==> src/rtl/switch_collector_pkg.sv <==
// Shared constants and helpers for the switch collector:
// default widths, reduction-mode encodings and the debounce counter sizing.
package switch_collector_pkg;

  localparam int unsigned WIDTH_DEF     = 8;
  localparam int unsigned DB_CYCLES_DEF = 16;

  localparam logic MODE_ANY = 1'b0;
  localparam logic MODE_ALL = 1'b1;

  // Counter only has to reach DB_CYCLES-1; keep at least one bit so DB_CYCLES=1 still elaborates.
  function automatic int unsigned cnt_width(input int unsigned n);
    return (n <= 2) ? 1 : $clog2(n);
  endfunction

endpackage

==> src/rtl/switch_debouncer.sv <==
// One switch bit: two-flop synchronizer, then a level that is accepted only
// after DB_CYCLES consecutive disagreeing synchronized samples.
module switch_debouncer
  import switch_collector_pkg::*;
#(
  parameter int unsigned DB_CYCLES = DB_CYCLES_DEF
) (
  input  logic clk,
  input  logic rst_n,
  input  logic i_raw,
  output logic o_stable
);

  localparam int unsigned    CW   = cnt_width(DB_CYCLES);
  localparam logic [CW-1:0]  LAST = CW'(DB_CYCLES - 1);

  logic          r_sync1;
  logic          r_sync2;
  logic          r_stable;
  logic [CW-1:0] r_cnt;

  always_ff @(posedge clk or negedge rst_n) begin
    if (!rst_n) begin
      r_sync1  <= 1'b0;
      r_sync2  <= 1'b0;
      r_stable <= 1'b0;
      r_cnt    <= '0;
    end else begin
      r_sync1 <= i_raw;
      r_sync2 <= r_sync1;
      // Any sample agreeing with the accepted level restarts the qualification window.
      if (r_sync2 == r_stable) begin
        r_cnt <= '0;
      end else if (r_cnt == LAST) begin
        r_stable <= r_sync2;
        r_cnt    <= '0;
      end else begin
        r_cnt <= r_cnt + 1'b1;
      end
    end
  end

  assign o_stable = r_stable;

endmodule

==> src/rtl/switch_collector.sv <==
// Debounces WIDTH raw switches and reduces them (OR or AND, chosen by mode)
// to one registered level with a one-cycle pulse on every toggle.
module switch_collector
  import switch_collector_pkg::*;
#(
  parameter int unsigned WIDTH     = WIDTH_DEF,
  parameter int unsigned DB_CYCLES = DB_CYCLES_DEF
) (
  input  logic             clk,
  input  logic             rst_n,
  input  logic [WIDTH-1:0] i,
  input  logic             mode,
  output logic             o,
  output logic [WIDTH-1:0] stable,
  output logic             changed
);

  logic [WIDTH-1:0] w_stable;
  logic             w_next_o;
  logic             r_o;
  logic             r_changed;

  for (genvar k = 0; k < WIDTH; k++) begin : g_db
    switch_debouncer #(
      .DB_CYCLES (DB_CYCLES)
    ) u_db (
      .clk      (clk),
      .rst_n    (rst_n),
      .i_raw    (i[k]),
      .o_stable (w_stable[k])
    );
  end

  assign w_next_o = (mode == MODE_ALL) ? (&w_stable) : (|w_stable);

  always_ff @(posedge clk or negedge rst_n) begin
    if (!rst_n) begin
      r_o       <= 1'b0;
      r_changed <= 1'b0;
    end else begin
      r_o       <= w_next_o;
      r_changed <= (w_next_o != r_o);
    end
  end

  assign o       = r_o;
  assign stable  = w_stable;
  assign changed = r_changed;

endmodule

==> config.mk <==
export PLATFORM = ihp-sg13g2
export DESIGN_NAME = switch_collector
export DESIGN_NICKNAME = d
export VERILOG_FILES = /design/src/rtl/switch_collector_pkg.sv /design/src/rtl/switch_debouncer.sv /design/src/rtl/switch_collector.sv
export SDC_FILE = /design/constraint.sdc
export NUM_CORES = 1
export LEC_CHECK = 0
export ABC_AREA = 0
export BUFFER_PORTS_ARGS = -buffer_cell sg13g2_buf_2
export CAP_MARGIN = 20
export CORE_ASPECT_RATIO = 0.5
export CORE_MARGIN = 30
export CORE_UTILIZATION = 35
export CTS_BUF_LIST = sg13g2_buf_4 sg13g2_buf_8
export CTS_CLUSTER_SIZE = 5
export DETAILED_ROUTE_END_ITERATION = 7
export GPL_ROUTABILITY_DRIVEN = 1
export PLACE_DENSITY = 0.56
export SLEW_MARGIN = 30
export SYNTH_ARGS = -nofsm -noshare
export SYNTH_HDL_FRONTEND = slang
export SYNTH_SLANG_ARGS = --single-unit
==> constraint.sdc <==
create_clock -name clk -period 0.8 [get_ports clk]
set_input_delay 0 -clock clk [delete_from_list [all_inputs] [get_ports clk]]
set_output_delay 0 -clock clk [all_outputs]
set_load 0.01 [all_outputs]
==> impl_metrics.csv, run 1 <==
group,metric,value,unit
status,status,"finished, violations left",
status,violations,"fanout limit",
global_route,grt_overflow_total,0,
layout,area.growth.synth_to_final,21.5,%
synth,synthCells,169,
global_route,grt.total_usage,2.67,%
clock_tree,clkTransAtPathRegs,0.03,ns
setup_path,arrival,0.88,ns
sta,fin_crit_sh,97.1,%
die,fp.dieArea,0.0288,mm^2
route,first_pass_iters,4,
clock_tree,cts_root_buffer,"buf_8",
route,routed_via_density,5.45,
sta,grt_setup_unrepaired,"true",
power_and_ir_drop,p_leak,441,nW
clock_tree,numCtsBuffers,17,
synth,synth-seq-cells,58,
synth,synth_top_area_share,70.4,%
sta,finalHoldViolCount,0,
sta,worst_slack,0.0235,ns
layout,postLayoutCoreUtil,42.8,%
global_route,antenna_found_initial,0,
sta,min_period,0.777,ns
route,wirelength_metal2,3030,um
layout,fin_cells,233,
sta,finalClockSkew,0.00237,ns
die,ios,21,
global_route,grt_pass1_wl,8260,um
placed_design,hpwl,3860,um
global_route,grt_max_degree,17,
setup_path,crit_fanout,4,
route,drt-total-wl,5230,um
die,die_w,212,um
setup_path,worstSetupStartpointType,"flip-flop",
route,wl_metal3,2150,um
die,rows,20,
placed_design,dp.cells,201,
die,tap_cells,0,
sta,worstMarginPinSlew,0.214,ns
synth,yosys.area.top_type,"dfrbpq_1",
route,wl_per_cell,22.5,um
power_and_ir_drop,cellPowerDensity,1360,mW/mm^2
placed_design,io_buffer_count,20,
setup_path,criticalPathCategory,"flip-flop to flip-flop",
global_route,grt_pass1_vias,1378,
synth,synth.distinct_cells,13,
synth,syn_nets,180,
route,wl_metal4,55,um
power_and_ir_drop,finalPower,6.69,mW
die,initial_core_util,35.2,%
route,drc,0,
sta,setup_viol_count_final,0,
clock_tree,clock_latency,0.22,ns
setup_path,timing.rr.start,"g_db[7].u_db.o_stable",
route,via_count,1269,
clock_tree,ctsHtreeMaxLevel,4,
power_and_ir_drop,irDropWorstVdd,0.00898,V
sta,drv_fanout,1,
clock_tree,clockBufferDepth,2,
synth,syn_avg_cell_area,23.9,um^2
clock_tree,clkSinkCount,58,
layout,drive_above_1_share,19.3,%
placed_design,place_congestion,0.468,
run,cap_violations,0,
synth,synth_area_leaders,"dfrbpq_1, xor2_1, nor2_1",
sta,fmax,1.29,GHz
layout,fin_nets,240,
die,dieHeight,136,um
setup_path,critPathLaunch,"g_db[7].u_db.o_stable",
sta,tns,0,ns
synth,ys_seq_area_share,70.4,%
route,drtIter0Drc,60,
synth,syn_area,0.00404,mm^2
die,core_area,0.0115,mm^2
sta,slew_violations,0,
setup_path,r2r_cells,4,
synth,synth_warnings,1,
setup_path,endpoint_kind,"flip-flop",
sta,relSlewSlack,91.5,%
setup_path,crit_required,0.90,ns
placed_design,place_ws,0.00365,ns
worst_hold_path,hp-class,"primary input to async pin",
clock_tree,postCtsSetupBuffers,0,
route,ant_nets,0,
layout,n_antenna_cell,0,
clock_tree,cts_tree,"done",
-- Yosys cell counts, drive strengths merged --
master,count
dfrbpq,58
nor2,32
xor2,17
xnor2,16
nand4,10
buf,8
mux2,8
nand2,8
nand3,8
nor4,2
a22oi,1
or2,1
-- report_power, final --
part | switching, mW | internal, mW | total, mW
Sequential | 0.0745 | 4.06 | 4.13
Clock | 0.803 | 1.56 | 2.36
Combinational | 0.0873 | 0.105 | 0.193
-- metal layers --
metal	track usage, %	vias to the layer above	share of wire [%]
Metal3	4.43	8	41
Metal1	-	727	-
Metal5	0	-	0
Metal2	6.54	534	58
Metal4	0	0	1.1
-- cells by family (layout without fill, tap and decap cells) --
kind of cell	count (synthesis)	after routing	share of synthesized area, %
AND/OR/NAND/NOR	61	61	12.4
flip-flops	58	58	70.4
XOR/XNOR	33	33	11.9
multiplexers	8	8	3.64
buffers and inverters	8	72	1.44
AO/OA/AOI/OAI	1	1	0.269
-- layout by cell type (no fill, tap or decap), types with 9 or more instances in the layout --
master / n
dfrbpq_1: 56
nor2_1: 32
buf_2: 24
xor2_1: 17
buf_8: 17
xnor2_1: 16
buf_1: 15
nand4_1: 10
dlygate4sd3_1: 9
-- stage by stage --
| step | hold WS, ns | instance area, um^2 |
|---|---|---|
| after floorplan | 0.0322 | 4040 |
| after global placement | 0.0923 | 4320 |
| after detailed placement | 0.0913 | 4320 |
| after CTS | 0.118 | 4900 |
| after global routing | 0.130 | 4910 |
| final | 0.109 | 4910 |
-- worst max-delay path: stages (launching register included) --
cell	delay (ns)
dfrbpq_2	0.19
nand4_1	0.12
or2_1	0.13
a22oi_1	0.10
xor2_1	0.11
-- flip-flops by register name, summed over array words and instances (netlist names) --
register	flops
changed	1
g_db.u_db.o_stable	8
g_db.u_db.r_cnt	32
g_db.u_db.r_sync1	8
g_db.u_db.r_sync2	8
o	1
-- final cells by class --
class | instances | area [um^2]
repair buffers | 49 | 488
clock inverters | 6 | 32.7
fillers | 678 | 6560
flip-flops and latches | 58 | 2840
multi-input cells | 103 | 1140
clock buffers | 17 | 401
-- path summary, 6_finish.rpt --
path | slack, ns | end
max in group asynchronous | 0.49 | o
worst min register to register | 0.19 | g_db[1].u_db.r_sync2
worst max-delay path | 0.02 | changed
worst min-delay path | 0.11 | g_db[1].u_db.o_stable
worst max register to register | 0.02 | changed
min in group clk | 0.19 | g_db[1].u_db.r_sync2
-- timing repair --
action                                  in CTS  in global routing
hold buffers                                 9                  0
endpoints found under the hold margin        9                  0
endpoints found under the setup margin       1                  1
gates resized for setup                      1                  1
pin swaps                                    3                  0
No activity file was read; power rests on OpenSTA's default activity.
==> run 2, diff against run 1 <==
--- a/config.mk
+++ b/config.mk
@@ -10,12 +10,12 @@
 export CAP_MARGIN = 20
 export CORE_ASPECT_RATIO = 0.5
 export CORE_MARGIN = 30
-export CORE_UTILIZATION = 35
+export CORE_UTILIZATION = 31
 export CTS_BUF_LIST = sg13g2_buf_4 sg13g2_buf_8
 export CTS_CLUSTER_SIZE = 5
 export DETAILED_ROUTE_END_ITERATION = 7
 export GPL_ROUTABILITY_DRIVEN = 1
-export PLACE_DENSITY = 0.56
+export PLACE_DENSITY = 0.5
 export SLEW_MARGIN = 30
 export SYNTH_ARGS = -nofsm -noshare
 export SYNTH_HDL_FRONTEND = slang
==> impl_metrics.csv, run 2 (synthesis results as in run 1) <==
group,metric,value,unit
status,status,"finished, violations left",
status,violations,"fanout limit",
die,rows,21,
global_route,grt_pass1_wl,8910,um
sta,hold_slack,0.109,ns
clock_tree,cts_root_buffer,"buf_8",
placed_design,dp.cells,201,
die,fp.dieArea,0.0312,mm^2
worst_hold_path,hp-class,"primary input to async pin",
sta,relSlewSlack,92.9,%
sta,fmax,1.29,GHz
setup_path,worstSetupStartpointType,"flip-flop",
route,first_pass_iters,4,
layout,final_cell_mix,"dfrbpq_1, nor2_1, buf_2, xor2_1, buf_8",
layout,final_common_cell,"dfrbpq_1",
setup_path,arrival,0.87,ns
placed_design,place_congestion,0.469,
die,ios,21,
setup_path,endpoint_kind,"flip-flop",
run,cap_violations,0,
die,initial_core_util,31.6,%
layout,largest_register_ffs,32,
route,wl_per_cell,23.6,um
clock_tree,numCtsBuffers,17,
layout,area.growth.synth_to_final,21.9,%
route,drc,0,
global_route,grt_overflow_total,0,
layout,fin_nets,240,
sta,worstMarginPinSlew,0.177,ns
sta,min_period,0.778,ns
layout,fin_cells,233,
layout,drive_above_1_share,20.2,%
die,dieHeight,141,um
sta,slew_violations,0,
layout,regMostFlops,"g_db.u_db.r_cnt",
power_and_ir_drop,p_leak,521,nW
sta,grt_setup_unrepaired,"true",
global_route,grt.total_usage,2.60,%
global_route,grt_max_degree,17,
clock_tree,clock_latency,0.22,ns
clock_tree,postCtsSetupBuffers,0,
sta,fin_crit_sh,97.3,%
route,via_count,1297,
clock_tree,cts_tree,"done",
clock_tree,clkTransAtPathRegs,0.03,ns
global_route,grt_pass1_vias,1440,
die,die_w,221,um
placed_design,hpwl,4090,um
sta,finalClockSkew,0.00231,ns
global_route,antenna_found_initial,0,
layout,postLayoutCoreUtil,38.6,%
clock_tree,clockBufferDepth,2,
clock_tree,clkSinkCount,58,
placed_design,io_buffer_count,20,
sta,setup_viol_count_final,0,
power_and_ir_drop,irDropWorstVdd,0.00891,V
clock_tree,ctsHtreeMaxLevel,4,
layout,n_antenna_cell,0,
route,routed_via_density,5.57,
sta,drv_fanout,1,
route,ant_nets,0,
die,core_area,0.0128,mm^2
setup_path,criticalPathCategory,"flip-flop to flip-flop",
power_and_ir_drop,cellPowerDensity,1360,mW/mm^2
route,drtIter0Drc,51,
route,drt-total-wl,5490,um
die,tap_cells,0,
setup_path,crit_fanout,3,
setup_path,crit_required,0.89,ns
sta,finalHoldViolCount,0,
## run 2: changes by cell type in the layout (fill, tap and decap cells not counted)
cell and change:
buf_4 +1, buf_1 -1, nor4_1 -1, nor4_2 +1
## run 2: power breakdown
part	internal [mW]	switching, mW
registers	4.06	0.0743
logic	0.108	0.0889
clock network	1.56	0.808
## run 2: layout make-up
type                            instances  area, um^2
Fill cell                             773        7840
Sequential cell                        58        2840
Timing Repair Buffer                   49         495
Multi-Input combinational cell        103        1150
Clock inverter                          6        32.7
Clock buffer                           17         401
## run 2: path summary, 6_finish.rpt
check | start | end | slack (ns) | depth (start not counted)
worst max-delay path | g_db[7].u_db.o_stable | changed | 0.02 | 4
worst min-delay path | rst_n | g_db[2].u_db.r_cnt[3] | 0.11 | 2
worst max register to register | g_db[7].u_db.o_stable | changed | 0.02 | 4
worst min register to register | g_db[1].u_db.r_sync1 | g_db[1].u_db.r_sync2 | 0.19 | 0
max in group asynchronous | rst_n | g_db[7].u_db.r_cnt[0] | 0.47 | 3
min in group clk | g_db[1].u_db.r_sync1 | g_db[1].u_db.r_sync2 | 0.19 | 0
## run 2: critical path, cell delays in order (launching register included)
cell and delay [ns]:
dfrbpq_2 0.19, nand4_1 0.12, or2_1 0.13, a22oi_1 0.10
xor2_1 0.11
## run 2: routing by layer
layer | routed length (um) | share of wire, % | vias to the layer above | global-route usage (%)
Metal3 | 2150 | 39 | 4 | 3.99
Metal4 | 9 | 0.16 | 0 | 0
Metal1 | - | - | 735 | -
Metal5 | 0 | 0 | - | 0
Metal2 | 3340 | 61 | 558 | 6.68
## run 2: what timing repair did
item / CTS / global route
hold endpoints to repair: 9 / 0
hold buffers: 9 / 0
pin swaps: 2 / 0
gates resized for setup: 3 / 0
setup endpoints to repair: 1 / 1
## run 2: through the flow
step	instance area [um^2]	setup TNS (ns)	setup slack (ns)	total power, mW
3_5_place_dp	4330	-0.000693	-0.000693	4.33
4_1_cts	4920	-0.00405	-0.00405	6.76
3_3_place_gp	4330	0	0.0123	4.33
2_1_floorplan	4040	0	0.0414	4.23
6_report	4920	0	0.0219	6.70
5_1_grt	4920	-0.0419	-0.0419	6.89
==> run 3, diff against run 2 <==
--- a/config.mk
+++ b/config.mk
@@ -8,7 +8,7 @@
 export ABC_AREA = 0
 export BUFFER_PORTS_ARGS = -buffer_cell sg13g2_buf_2
 export CAP_MARGIN = 20
-export CORE_ASPECT_RATIO = 0.5
+export CORE_ASPECT_RATIO = 0.9
 export CORE_MARGIN = 30
 export CORE_UTILIZATION = 31
 export CTS_BUF_LIST = sg13g2_buf_4 sg13g2_buf_8
@@ -16,6 +16,8 @@
 export DETAILED_ROUTE_END_ITERATION = 7
 export GPL_ROUTABILITY_DRIVEN = 1
 export PLACE_DENSITY = 0.5
+export RECOVER_POWER = 50
+export REMOVE_ABC_BUFFERS = 1
 export SLEW_MARGIN = 30
 export SYNTH_ARGS = -nofsm -noshare
 export SYNTH_HDL_FRONTEND = slang
==> impl_metrics.csv, run 3 (synthesis results as in run 1) <==
group,metric,value,unit
clock_tree,numCtsBuffers,17,
sta,tns,0,ns
power_and_ir_drop,switching_share,14.7,%
route,wl_per_cell,23.1,um
global_route,grt_pass1_wl,8630,um
clock_tree,ctsHtreeMaxLevel,4,
power_and_ir_drop,p_int,5.68,mW
die,dieHeight,168,um
sta,drv_fanout,1,
layout,postLayoutCoreUtil,38.6,%
power_and_ir_drop,p_comb_share,2.9,%
setup_path,r2r_setup_slack,0.03,ns
sta,worstMarginPinSlew,0.226,ns
route,first_pass_iters,4,
global_route,grt.total_usage,2.68,%
global_route,antenna_found_initial,0,
sta,setup_viol_count_final,0,
worst_hold_path,hp-class,"primary input to flip-flop",
placed_design,io_buffer_count,20,
layout,largest_register_ffs,32,
sta,relSlewSlack,91.0,%
layout,final_common_cell,"dfrbpq_1",
clock_tree,clock_latency,0.33,ns
global_route,grt_pass1_vias,1397,
die,die_w,180,um
power_and_ir_drop,power.share.clock,35.2,%
clock_tree,clkSinkCount,58,
layout,final_cell_mix,"dfrbpq_1, nor2_1, buf_2, xor2_1, buf_1",
die,tap_cells,0,
status,violations,"fanout limit",
power_and_ir_drop,seqPwrFrac,61.9,%
clock_tree,clockBufferDepth,2,
sta,min_period,0.774,ns
setup_path,worstSetupStartpointType,"flip-flop",
global_route,grt_max_degree,17,
clock_tree,clkTransAtPathRegs,0.03,ns
setup_path,crit_required,1.00,ns
layout,fin_nets,241,
route,drtIter0Drc,38,
power_and_ir_drop,p_switching,0.980,mW
placed_design,hpwl,3830,um
setup_path,criticalPathCategory,"flip-flop to flip-flop",
power_and_ir_drop,irDropWorstVdd,0.00728,V
die,rows,28,
sta,slew_violations,0,
worst_hold_path,hold_depth,2,
setup_path,crit_fanout,3,
sta,grt_setup_unrepaired,"false",
route,routed_via_density,5.46,
setup_path,critPathLaunch,"g_db[7].u_db.o_stable",
sta,finalHoldViolCount,0,
die,initial_core_util,31.8,%
layout,drive_above_1_share,19.2,%
die,core_area,0.0127,mm^2
setup_path,timing.rr.start,"g_db[7].u_db.o_stable",
sta,finalClockSkew,0.00340,ns
status,status,"finished, violations left",
worst_hold_path,hold_end,"g_db[4].u_db.r_sync1",
setup_path,rr_endpoint,"changed",
placed_design,place_congestion,0.478,
clock_tree,cts_tree,"done",
run,cap_violations,0,
die,fp.dieArea,0.0303,mm^2
route,drt-total-wl,5390,um
layout,regMostFlops,"g_db.u_db.r_cnt",
route,via_count,1277,
worst_hold_path,hp-start,"i[4]",
layout,area.growth.synth_to_final,21.5,%
power_and_ir_drop,p_leak,514,nW
route,ant_nets,0,
layout,n_antenna_cell,0,
setup_path,arrival,0.98,ns
setup_path,endpoint_kind,"flip-flop",
power_and_ir_drop,cellPowerDensity,1360,mW/mm^2
global_route,grt_overflow_total,0,
route,drc,0,
die,ios,21,
sta,fmax,1.29,GHz
sta,fin_crit_sh,96.8,%
clock_tree,cts_root_buffer,"buf_4",
setup_path,r2r_cells,4,
[run 3: power by group through the flow]
stage                     sequential, mW  clock [mW]  combinational (mW)
after global routing                4.13        2.54               0.219
after detailed placement            4.16           0               0.175
after CTS                           4.12        2.41               0.208
after floorplan                     4.14           0              0.0885
after global placement              4.16           0               0.175
final                               4.12        2.34               0.195
[run 3: through the flow]
step	hold WS, ns	power [mW]	area [um^2]	setup WS [ns]	instances
after global placement	0.0910	4.33	4330	0.0284	200
after CTS	0.115	6.74	4920	0.0171	233
after global routing	0.107	6.89	4910	0.000647	234
after floorplan	0.0322	4.23	3980	0.00845	161
final	0.133	6.66	4910	0.0258	234
after detailed placement	0.0915	4.33	4330	0.0292	200
[run 3: worst max-delay path: stages, from the launching register on]
cell and delay, ns:
dfrbpq_2 0.19, nand4_1 0.11, or2_1 0.12, a22oi_1 0.11, xor2_1 0.12
[run 3: metal layers]
metal   global-route usage [%]  vias to the layer above  routed length [um]
Metal5                       0                        -                   0
Metal4                       0                        0                  11
Metal3                    4.05                        6                2180
Metal2                    7.01                      536                3200
Metal1                       -                      735                   -
[run 3: worst max path at each step]
stage | to | slack (ns) | depth (start not counted)
2_1_floorplan | changed | 0.008 | 4
3_3_place_gp | changed | 0.03 | 4
3_5_place_dp | changed | 0.03 | 4
4_1_cts | changed | 0.02 | 4
5_1_grt | stable[4] | 0.0006 | 2
6_report | changed | 0.03 | 4
[run 3: timing repair]
| action | in CTS | in global routing |
|---|---|---|
| setup endpoints to repair | 0 | 4 |
| setup buffers | 0 | 1 |
| hold endpoints to repair | 13 | 0 |
| gates resized for setup | 0 | 5 |
| hold buffers | 10 | 0 |
[run 3: cell type report]
| type | count | area [um^2] |
|---|---|---|
| Clock buffer | 17 | 392 |
| Clock inverter | 6 | 32.7 |
| Fill cell | 788 | 7790 |
| Multi-Input combinational cell | 103 | 1140 |
| Sequential cell | 58 | 2850 |
| Timing Repair Buffer | 50 | 495 |
